### src/rtl/muldiv_pkg.sv
// Shared constants for the multi-cycle multiply/divide unit: ALU function codes,
// FSM state encoding and the default datapath width.
package muldiv_pkg;

   localparam int unsigned DEFAULT_WIDTH = 32;

   localparam logic [5:0] ED_MFHI  = 6'b010000;
   localparam logic [5:0] ED_MTHI  = 6'b010001;
   localparam logic [5:0] ED_MFLO  = 6'b010010;
   localparam logic [5:0] ED_MTLO  = 6'b010011;
   localparam logic [5:0] ED_MULT  = 6'b011000;
   localparam logic [5:0] ED_MULTU = 6'b011001;
   localparam logic [5:0] ED_DIV   = 6'b011010;
   localparam logic [5:0] ED_DIVU  = 6'b011011;

   localparam logic [1:0] StIdle = 2'd0;
   localparam logic [1:0] StCalc = 2'd1;
   localparam logic [1:0] StFix  = 2'd2;

endpackage

### src/rtl/muldiv_iter.sv
// One radix-2 iteration: shift-add for multiply, restoring shift-subtract for divide.
// Multiply accumulator is {partial_hi, multiplier}; divide accumulator is {remainder, quotient}.
module muldiv_iter #(
   parameter int unsigned WIDTH = 32
) (
   input  logic               is_div,
   input  logic [2*WIDTH-1:0] acc_in,
   input  logic [WIDTH-1:0]   operand,
   output logic [2*WIDTH-1:0] acc_out
);

   logic [WIDTH:0]   sum;
   logic [WIDTH:0]   upper;
   logic [WIDTH+1:0] diff;

   always_comb begin
      sum   = {1'b0, acc_in[2*WIDTH-1:WIDTH]} + (acc_in[0] ? {1'b0, operand} : '0);
      upper = acc_in[2*WIDTH-1:WIDTH-1];
      // Extra guard bit keeps the compare correct even when the divisor is zero.
      diff  = {1'b0, upper} - {2'b00, operand};
      if (is_div) begin
         if (!diff[WIDTH+1]) begin
            acc_out = {diff[WIDTH-1:0], acc_in[WIDTH-2:0], 1'b1};
         end else begin
            acc_out = {upper[WIDTH-1:0], acc_in[WIDTH-2:0], 1'b0};
         end
      end else begin
         acc_out = {sum, acc_in[WIDTH-1:1]};
      end
   end

endmodule

### src/rtl/muldiv_unit.sv
// Multi-cycle multiply/divide unit owning HI/LO; magnitudes are iterated unsigned and
// signs are applied in a final fix-up cycle.
module muldiv_unit
   import muldiv_pkg::*;
#(
   parameter int unsigned WIDTH = DEFAULT_WIDTH,
   parameter int unsigned ITERS = WIDTH
) (
   input  logic             clk,
   input  logic             rst,
   input  logic             req_valid,
   output logic             req_ready,
   input  logic [5:0]       ed,
   input  logic [WIDTH-1:0] a,
   input  logic [WIDTH-1:0] b,
   output logic             busy,
   output logic             done,
   output logic             div_zero,
   output logic [WIDTH-1:0] hi,
   output logic [WIDTH-1:0] lo
);

   localparam int unsigned CntW = (ITERS > 1) ? $clog2(ITERS) : 1;

   logic [1:0]         state_q, state_d;
   logic [CntW-1:0]    cnt_q, cnt_d;
   logic [2*WIDTH-1:0] acc_q, acc_d, acc_nxt;
   logic [WIDTH-1:0]   op_q, op_d;
   logic               is_div_q, is_div_d;
   logic               neg_q, neg_d;
   logic               sa_q, sa_d;
   logic               bz_q, bz_d;
   logic [WIDTH-1:0]   hi_q, hi_d, lo_q, lo_d;
   logic               done_q, done_d;
   logic               dz_q, dz_d;

   logic               op_signed, op_div, a_neg, b_neg;
   logic [WIDTH-1:0]   a_mag, b_mag, q_mag, r_mag;
   logic [2*WIDTH-1:0] prod;

   muldiv_iter #(
      .WIDTH (WIDTH)
   ) u_iter (
      .is_div  (is_div_q),
      .acc_in  (acc_q),
      .operand (op_q),
      .acc_out (acc_nxt)
   );

   always_comb begin
      op_signed = (ed == ED_MULT) || (ed == ED_DIV);
      op_div    = (ed == ED_DIV) || (ed == ED_DIVU);
      a_neg     = op_signed && a[WIDTH-1];
      b_neg     = op_signed && b[WIDTH-1];
      a_mag     = a_neg ? -a : a;
      b_mag     = b_neg ? -b : b;
      prod      = neg_q ? -acc_q : acc_q;
      q_mag     = acc_q[WIDTH-1:0];
      r_mag     = acc_q[2*WIDTH-1:WIDTH];
   end

   always_comb begin
      state_d  = state_q;
      cnt_d    = cnt_q;
      acc_d    = acc_q;
      op_d     = op_q;
      is_div_d = is_div_q;
      neg_d    = neg_q;
      sa_d     = sa_q;
      bz_d     = bz_q;
      hi_d     = hi_q;
      lo_d     = lo_q;
      done_d   = 1'b0;
      dz_d     = dz_q;
      case (state_q)
         StIdle: begin
            if (req_valid) begin
               case (ed)
                  ED_MULT, ED_MULTU, ED_DIV, ED_DIVU: begin
                     is_div_d = op_div;
                     neg_d    = a_neg ^ b_neg;
                     sa_d     = a_neg;
                     bz_d     = op_div && (b == '0);
                     // Divide iterates over the dividend, multiply over the multiplier.
                     acc_d    = op_div ? {{WIDTH{1'b0}}, a_mag} : {{WIDTH{1'b0}}, b_mag};
                     op_d     = op_div ? b_mag : a_mag;
                     cnt_d    = '0;
                     dz_d     = 1'b0;
                     state_d  = StCalc;
                  end
                  ED_MTHI: hi_d = a;
                  ED_MTLO: lo_d = a;
                  default: ;
               endcase
            end
         end
         StCalc: begin
            acc_d = acc_nxt;
            cnt_d = cnt_q + 1'b1;
            if (cnt_q == CntW'(ITERS - 1)) begin
               state_d = StFix;
            end
         end
         StFix: begin
            if (is_div_q) begin
               lo_d = bz_q ? '1 : (neg_q ? -q_mag : q_mag);
               hi_d = sa_q ? -r_mag : r_mag;
               dz_d = bz_q;
            end else begin
               {hi_d, lo_d} = prod;
            end
            done_d  = 1'b1;
            cnt_d   = '0;
            state_d = StIdle;
         end
         default: state_d = StIdle;
      endcase
   end

   always_ff @(posedge clk or posedge rst) begin
      if (rst) begin
         state_q  <= StIdle;
         cnt_q    <= '0;
         acc_q    <= '0;
         op_q     <= '0;
         is_div_q <= 1'b0;
         neg_q    <= 1'b0;
         sa_q     <= 1'b0;
         bz_q     <= 1'b0;
         hi_q     <= '0;
         lo_q     <= '0;
         done_q   <= 1'b0;
         dz_q     <= 1'b0;
      end else begin
         state_q  <= state_d;
         cnt_q    <= cnt_d;
         acc_q    <= acc_d;
         op_q     <= op_d;
         is_div_q <= is_div_d;
         neg_q    <= neg_d;
         sa_q     <= sa_d;
         bz_q     <= bz_d;
         hi_q     <= hi_d;
         lo_q     <= lo_d;
         done_q   <= done_d;
         dz_q     <= dz_d;
      end
   end

   assign req_ready = (state_q == StIdle);
   assign busy      = (state_q != StIdle);
   assign done      = done_q;
   assign div_zero  = dz_q;
   assign hi        = hi_q;
   assign lo        = lo_q;

endmodule

### config.mk
export PLATFORM = ihp-sg13g2
export DESIGN_NAME = muldiv_unit
export DESIGN_NICKNAME = d
export VERILOG_FILES = /design/src/rtl/muldiv_pkg.sv /design/src/rtl/muldiv_iter.sv /design/src/rtl/muldiv_unit.sv
export SDC_FILE = /design/constraint.sdc
export NUM_CORES = 1
export LEC_CHECK = 0
export ABC_AREA = 1
export BUFFER_PORTS_ARGS = -buffer_cell sg13g2_buf_4
export CORE_ASPECT_RATIO = 1.5
export CORE_MARGIN = 17
export CORE_UTILIZATION = 29
export DETAILED_ROUTE_END_ITERATION = 12
export PLACE_DENSITY_LB_ADDON = 0.2
export SKIP_CTS_REPAIR_TIMING = 1
export SYNTH_ARGS = -nofsm -noshare
export SYNTH_HDL_FRONTEND = slang
export SYNTH_SLANG_ARGS = --single-unit
### constraint.sdc
create_clock -name clk -period 5.5 [get_ports clk]
set_input_delay 0.275 -clock clk [delete_from_list [all_inputs] [get_ports clk]]
set_output_delay 0.275 -clock clk [all_outputs]
set_load 0.01 [all_outputs]
==> results.yml, run 1 <==
critical_path:
  slowest_stage: "o21ai_1"
  cpMostUsedCell: "nor2_2"
  cp_max_fo: 8
  required_ns: 5.68
  start_kind: "flip-flop"
  cpPeakStageDelay_ns: 0.30
  cp-end-kind: "flip-flop"
  critPathArrivalTime_ns: 4.35
  criticalPathCategory: "flip-flop to flip-flop"
logic_synthesis:
  synth_cells: 2153
  ys_ff_latch: 173
  synth_area_leaders: "dfrbpq_1 33%, nand2_1 9.9%, o21ai_1 9.0%"
  netlist_area_um2: 25500
  synth.distinct_cells: 34
  synth_warnings: 1
  synth-seq-area-share_pct: 33.2
  synth.top_cell.area_share_pct: 33.2
  avgSynthCellArea_um2: 11.9
  synth_fp_nets: 2226
  yosys.area.top_type: "dfrbpq_1"
finish:
  drive_gt1_share_pct: 10.1
  nNetsFinal: 2417
  final_util_pct: 34.3
  diodes: 0
  final_cell_mix: "348 x nand2_1, 252 x o21ai_1, 237 x inv_1, 198 x nor2_1, 190 x a21oi_1"
  final_area_um2: 29800
  syn2layout_area_growth_pct: 16.7
  n_fill_cell: 5886
  final_common_cell: "nand2_1"
timing:
  rsz0062_at_grt: "no"
  finalMaxSlewViolations: 0
  slew_headroom_pct: 72.6
  fin_tns_setup_ns: 0
  fin_crit_ns: 4.17
  finalWorstSetupSlack_ns: 1.33
  setup_viol: 0
  drv_fanout: 1
  fin_crit_sh_pct: 75.8
  worstMarginPinSlew_ns: 0.688
  fin_skew_ns: 0.0105
  max_clock_freq_mhz: 240
  finalHoldViolCount: 0
die:
  chipHeight_um: 397
  core_area_um2: 86900
  die_w_um: 276
  nWellTaps: 0
  pin_count: 141
  die_area_um2: 110000
  initial_utilization_pct: 29.4
  rows: 95
placement:
  place_congestion: 0.515
  place_ws_ns: 1.36
  dpl.hpwl_um: 63800
  io_buffers: 140
  place_area_um2: 27500
clock_tree:
  cts_buffers: 49
  clk_pin_slew_ns: 0.02
  clk_latency_ns: 0.30
  cts_num_sinks: 173
  max-clock-path-buffers: 3
  cts_max_level: 5
  cts_root_buf: "buf_16"
  cts_tree: "done"
route:
  via_per_inst: 6.48
  vias: 15300
  first_pass_iters: 4
  ant_nets: 0
  wl_per_cell_um: 32.5
  drt_wl_total_um: 76600
  drcViolationCount: 0
  dr.first_iter.drc_count: 981
global_routing:
  grt_pass1_wl_um: 113000
  gr-total-overflow: 0
  antenna_found_initial: 0
  grt_usage_pct: 9.08
  grt_max_degree: 17
  grt_pass1_vias: 15000
flow_run:
  max_cap_viol_count: 0
worst_hold_path:
  min_path_type: "input pin to flip-flop"
pwr:
  vdd_drop_max_uv: 5550
  p_per_area_nw_per_um2: 312
  total_power_mw: 9.31
  p_leak_nw: 3700
outcome:
  status: "finished with violations"
  violations: "fanout limit"
-- critical path, delay by kind of cell (launching register included) --
kind | cells | cell delay, ns
AND/OR/NAND/NOR | 32 | 3.13
AO/OA/AOI/OAI | 3 | 0.53
flip-flops | 1 | 0.25
buffers and inverters | 3 | 0.12
-- through the flow --
| step | std cells | hold slack [ns] |
|---|---|---|
| 6_report | 2355 | 0.220 |
| 5_1_grt | 2355 | 0.179 |
| 4_1_cts | 2355 | 0.174 |
| 3_5_place_dp | 2293 | 0.286 |
| 3_3_place_gp | 2293 | 0.273 |
| 2_1_floorplan | 2153 | 0.261 |
-- synth_stat cells --
library cell	count
nand2_1	348
o21ai_1	252
inv_1	224
nor2_1	198
a21oi_1	190
dfrbpq_1	173
buf_1	151
a22oi_1	131
nand3_1	115
xnor2_1	105
nor3_1	50
nor2b_1	44
nand2b_1	35
xor2_1	25
nor2_2	15
inv_2	13
nand2_2	13
buf_2	12
a21o_1	8
nand3b_1	7
nand4_1	7
and2_1	6
nor4_1	6
a221oi_1	5
a21oi_2	4
and3_1	3
inv_4	3
buf_8	2
or2_1	2
or3_1	2
and4_1	1
buf_4	1
nand2b_2	1
nor3_2	1
-- flip-flops by register name, indices dropped and copies added (netlist names) --
signal and flops:
is_div_q 1, lo 32, hi 32, acc_q 64, div_zero 1, sa_q 1
done 1, op_q 32, state_q 2, cnt_q 5, bz_q 1, neg_q 1
-- per-layer routing --
layer / vias up / global-route usage [%] / share of wire [%] / wire (um)
Metal1: 7647 / - / - / -
Metal2: 7155 / 22.5 / 51 / 39000
Metal3: 462 / 14.4 / 44 / 34000
Metal4: 5 / 0.298 / 4.6 / 3520
Metal5: - / 0 / 0.025 / 19
-- final timing paths --
kind / cells past startpoint / slack (ns) / from / to
max: 38 / 1.33 / acc_q[0] / hi[30]
min: 4 / 0.22 / b[30] / bz_q
max reg2reg: 38 / 1.33 / acc_q[0] / hi[30]
min reg2reg: 2 / 0.29 / cnt_q[3] / cnt_q[3]
max in group asynchronous: 8 / 3.67 / rst / hi[3]
min in group asynchronous: 2 / 0.31 / rst / acc_q[26]
-- cells by family after synthesis --
group           count (synthesis)  share of synthesized area [%]
simple gates                  854                           27.0
compound gates                590                           22.2
buf+inv                       406                           10.2
flops                         173                           33.2
xor+xnor                      130                           7.39
-- report_power, final --
part | total [mW] | internal (mW) | switching, mW
sequential | 3.02 | 2.62 | 0.401
clock | 1.83 | 1.30 | 0.533
combinational | 4.45 | 1.61 | 2.84
-- cell type report --
class | instances | area (um^2) | area share (%)
clock buffer | 49 | 2220 | 7.46
timing repair buffer | 306 | 3240 | 10.9
sequential | 173 | 8480 | 28.4
multi-input combinational | 1574 | 14400 | 48.5
clock inverter | 13 | 70.8 | 0.237
inverter | 240 | 1350 | 4.52
No activity file was read; power rests on OpenSTA's default activity.
==> run 2: changes to the inputs <==
==> constraint.sdc (replaced) <==
create_clock -name clk -period 3.5 [get_ports clk]
set_input_delay 0.175 -clock clk [delete_from_list [all_inputs] [get_ports clk]]
set_output_delay 0.175 -clock clk [all_outputs]
set_load 0.01 [all_outputs]
==> run 2 against run 1 <==
The run ends with fanout limit, setup timing unresolved. Sequential cell count is the same. Cell count is 9.3% higher. Worst hold slack lost 0.087 ns. Core utilization is 2.9 points higher. Critical endpoint is now hi[19]. Largest cell class unchanged.
==> results.yml, run 2 (synthesis results as in run 1) <==
route:
  dr_wl_metal4_um: 4650
  drcViolationCount: 0
  drt-metal2-wl_um: 40900
  top_layer: "Metal4"
  dr_wl_metal3_um: 35000
  via_per_inst: 6.37
  vias: 16400
  ant_nets: 0
  dr.first_iter.drc_count: 1299
  wl_per_cell_um: 31.3
  drt_wl_total_um: 80600
  first_pass_iters: 5
global_routing:
  antenna_found_initial: 0
  grt_usage_pct: 9.43
  grt_pass1_wl_um: 117000
  grt_pass1_vias: 15500
  grt_max_degree: 17
  gr-total-overflow: 0
clock_tree:
  clk_latency_ns: 0.30
  clk_pin_slew_ns: 0.02
  cts_max_level: 5
  cts_tree: "done"
  max-clock-path-buffers: 3
  cts_buffers: 49
  cts_num_sinks: 173
  cts_root_buf: "buf_16"
outcome:
  violations: "fanout limit, setup timing"
  status: "finished with violations"
finish:
  n_fill_cell: 5816
  nNetsFinal: 2635
  final_util_pct: 37.2
  top_register: "acc_q"
  multi_input_area_um2: 14800
  seq_area_um2: 8480
  final_common_cell: "buf_1"
  final_area_um2: 32300
  syn2layout_area_growth_pct: 26.4
  largest_reg_flops: 64
  final_cell_mix: "351 x buf_1, 305 x nand2_1, 252 x o21ai_1, 232 x inv_1, 183 x nor2_1"
  diodes: 0
  drive_gt1_share_pct: 14.4
timing:
  finalWorstSetupSlack_ns: -0.0871
  fin_skew_ns: 0.00976
  drv_fanout: 1
  fin_crit_ns: 3.59
  setup_viol: 9
  worstMarginPinSlew_ns: 0.467
  slew_headroom_pct: 81.4
  rsz0062_at_grt: "yes"
  finalMaxSlewViolations: 0
  fin_tns_setup_ns: -0.444
  fin_crit_sh_pct: 102
  max_clock_freq_mhz: 279
  finalHoldViolCount: 0
  fin_hold_ws_ns: 0.133
die:
  die_w_um: 276
  die_area_um2: 110000
  rows: 95
  pin_count: 141
  initial_utilization_pct: 29.4
  nWellTaps: 0
  chipHeight_um: 397
  core_area_um2: 86900
critical_path:
  cpPeakStageDelay_ns: 0.18
  cp-end-kind: "flip-flop"
  criticalPathCategory: "flip-flop to flip-flop"
  required_ns: 3.67
  cpMostUsedCell: "nor2_2"
  slowest_stage: "dfrbpq_2"
  reg2reg_depth: 40
  critPathArrivalTime_ns: 3.75
  cp_max_fo: 4
  start_kind: "flip-flop"
pwr:
  p_per_area_nw_per_um2: 495
  vdd_drop_max_uv: 9140
  p_leak_nw: 3570
placement:
  io_buffers: 140
  place_congestion: 0.518
  place_area_um2: 28800
  place_ws_ns: -0.303
  dpl.hpwl_um: 66200
worst_hold_path:
  min_path_type: "input pin to flip-flop"
  hold_path_depth: 4
flow_run:
  max_cap_viol_count: 0
run 2: worst paths after layout:
kind                             endpoint  startpoint  slack [ns]
min in group asynchronous          lo[19]         rst        0.38
worst max register to register     hi[19]    acc_q[0]       -0.09
worst min-delay path                 bz_q       b[30]        0.13
worst min register to register   cnt_q[4]    cnt_q[4]        0.29
worst max-delay path               hi[19]    acc_q[0]       -0.09
max in group asynchronous       acc_q[46]         rst        2.23
run 2: where the power goes:
part | switching (mW) | internal, mW
Sequential | 0.633 | 4.12
Combinational | 4.93 | 3.39
Clock | 0.848 | 2.04
run 2: final cells by class:
type,instances,area share [%]
sequential,173,26.3
timing repair buffer,524,16.5
multi-input combinational,1574,45.9
clock buffer,49,6.89
clock inverter,13,0.219
inverter,240,4.21
run 2: through the flow:
| stage | cells | total power [mW] |
|---|---|---|
| floorplan | 2153 | 9.35 |
| global placement | 2445 | 12.3 |
| detailed placement | 2445 | 12.3 |
| CTS | 2507 | 15.2 |
| global route | 2573 | 17.0 |
| finish | 2573 | 16.0 |
run 2: critical path, delay by kind of cell (launching register included):
family	cells	cell delay [ns]
buffers and inverters	7	0.42
DFF	1	0.18
AOI/OAI and AO/OA	4	0.40
and+or+nand+nor	28	2.34
xor gates and xnor gates	1	0.09
run 2: layer usage:
layer / global-route usage [%] / vias to the layer above
Metal2: 23.7 / 7649
Metal4: 0.151 / 0
Metal3: 14.7 / 657
Metal1: - / 8080
Metal5: 0 / -
==> run 3: changes to the inputs <==
--- a/config.mk
+++ b/config.mk
@@ -7,6 +7,8 @@
 export LEC_CHECK = 0
 export ABC_AREA = 1
 export BUFFER_PORTS_ARGS = -buffer_cell sg13g2_buf_4
+export CELL_PAD_IN_SITES_DETAIL_PLACEMENT = 1
+export CELL_PAD_IN_SITES_GLOBAL_PLACEMENT = 2
 export CORE_ASPECT_RATIO = 1.5
 export CORE_MARGIN = 17
 export CORE_UTILIZATION = 29
==> run 3 against run 2 <==
The run still ends with fanout limit, setup timing unresolved. Clock power hardly changed. Global-route usage is 0.82 points higher. Clock skew up 0.0019 ns. Largest power group unchanged. Highest routed layer unchanged.
==> results.yml, run 3 (synthesis results as in run 1) <==
outcome:
  status: "finished with violations"
  violations: "fanout limit, setup timing"
route:
  drt_wl_total_um: 90000
  wl_per_cell_um: 33.4
  dr_wl_metal3_um: 38800
  via_per_inst: 6.15
  first_pass_iters: 5
  dr_wl_metal4_um: 3100
  drt-metal2-wl_um: 48100
  dr.first_iter.drc_count: 897
  vias: 16600
  drcViolationCount: 0
  ant_nets: 0
global_routing:
  grt_pass1_vias: 16300
  grt_pass1_wl_um: 127000
  grt_use_metal3_pct: 16.2
  grt_usage_pct: 10.3
  gr-total-overflow: 0
  antenna_found_initial: 0
  top_usage_layer: "Metal2"
  gr-usage-metal4_pct: 0.108
  grt_util_metal2_pct: 25.6
  grt_max_degree: 17
placement:
  dp_cells: 2454
  dpl.hpwl_um: 72500
  io_buffers: 140
  place_congestion: 0.521
finish:
  top_register: "acc_q"
  n_fill_cell: 6577
  syn2layout_area_growth_pct: 30.4
  nNetsFinal: 2755
  final_common_cell: "buf_1"
  diodes: 0
  final_cell_mix: "457 x buf_1, 291 x nand2_1, 252 x o21ai_1, 224 x inv_1, 174 x nor2_1"
  largest_reg_flops: 64
  final_cells: 2693
  drive_gt1_share_pct: 15.5
critical_path:
  cp_max_fo: 2
  cpMostUsedCell: "buf_1"
  cpPeakStageDelay_ns: 0.18
  r2r_start: "acc_q[0]"
  r2r_end: "lo[19]"
  criticalPathCategory: "flip-flop to flip-flop"
  slowest_stage: "dfrbpq_2"
  critPathArrivalTime_ns: 4.02
  reg2reg_depth: 46
  start_kind: "flip-flop"
  cp-end-kind: "flip-flop"
  rrSetupSlack_ns: -0.35
  required_ns: 3.67
die:
  rows: 95
  die_w_um: 276
  pin_count: 141
  initial_utilization_pct: 29.4
  chipHeight_um: 397
  die_area_um2: 110000
  nWellTaps: 0
  core_area_um2: 86900
clock_tree:
  cts_num_sinks: 173
  cts_buffers: 49
  cts_tree: "done"
  cts_root_buf: "buf_16"
  clk_pin_slew_ns: 0.02
  cts_max_level: 5
  max-clock-path-buffers: 3
  clk_latency_ns: 0.30
timing:
  setup_viol: 22
  worstMarginPinSlew_ns: 0.645
  finalMaxSlewViolations: 0
  fin_hold_ws_ns: 0.120
  fin_crit_sh_pct: 110
  finalWorstSetupSlack_ns: -0.345
  finalHoldViolCount: 0
  fin_skew_ns: 0.0116
  rsz0062_at_grt: "yes"
  max_clock_freq_mhz: 260
  drv_fanout: 1
  fin_crit_ns: 3.85
  slew_headroom_pct: 74.3
worst_hold_path:
  min_to: "bz_q"
  min_path_type: "input pin to flip-flop"
  hold_path_depth: 4
  holdCritStartpoint: "b[31]"
pwr:
  vdd_drop_max_uv: 11600
  total_power_mw: 16.2
  p_per_area_nw_per_um2: 486
  p_leak_nw: 3280
flow_run:
  max_cap_viol_count: 0
==> run 3: cell count changes in the layout (fill, tap and decap cells not counted), sizes merged <==
cell	change
buf	+120
==> run 3: stage by stage <==
| step | worst slack [ns] | area, um^2 | util, % | setup TNS [ns] |
|---|---|---|---|---|
| 2_1_floorplan | 0.177 | 25500 | - | 0 |
| 3_3_place_gp | -0.355 | 28800 | 33.2 | -8.48 |
| 3_5_place_dp | -0.446 | 28800 | 33.2 | -12.88 |
| 4_1_cts | -0.389 | 31100 | 35.8 | -10.94 |
| 5_1_grt | -0.630 | 33300 | 38.3 | -14.46 |
| 6_report | -0.345 | 33300 | 38.3 | -1.92 |
==> run 3: worst max-delay path: cells and delay by family (launching register included) <==
kind,cells,cell delay [ns]
buffers and inverters,28,1.98
AND/OR/NAND/NOR,16,1.36
flip-flops,1,0.18
XOR/XNOR,1,0.11
AO/OA/AOI/OAI,1,0.09
==> run 3: cell type report <==
cell class / instances / area, um^2 / share of cell area (%)
multi-input cells: 1574 / 14900 / 44.9
repair buffers: 644 / 6200 / 18.6
clock inverters: 13 / 70.8 / 0.213
inverters: 240 / 1380 / 4.16
flip-flops and latches: 173 / 8480 / 25.5
clock buffers: 49 / 2220 / 6.68
==> run 3: power by group <==
part	switching, mW	total (mW)	internal (mW)
combinational	5.13	8.54	3.42
clock	0.849	2.89	2.04
sequential	0.636	4.75	4.12
==> run 3: metal layers <==
layer | share of wire (%) | up-vias
Metal1 | - | 8331
Metal2 | 53 | 7853
Metal3 | 43 | 374
Metal4 | 3.4 | 0
Metal5 | 0 | -
==> run 3: worst max-delay path by stage <==
| stage | end | startpoint | slack [ns] |
|---|---|---|---|
| 2_1_floorplan | acc_q[0] | rst | 0.18 |
| 3_3_place_gp | acc_q[31] | a[1] | -0.35 |
| 3_5_place_dp | acc_q[31] | a[1] | -0.45 |
| 4_1_cts | acc_q[33] | acc_q[32] | -0.39 |
| 5_1_grt | lo[19] | acc_q[0] | -0.63 |
| 6_report | lo[19] | acc_q[0] | -0.35 |
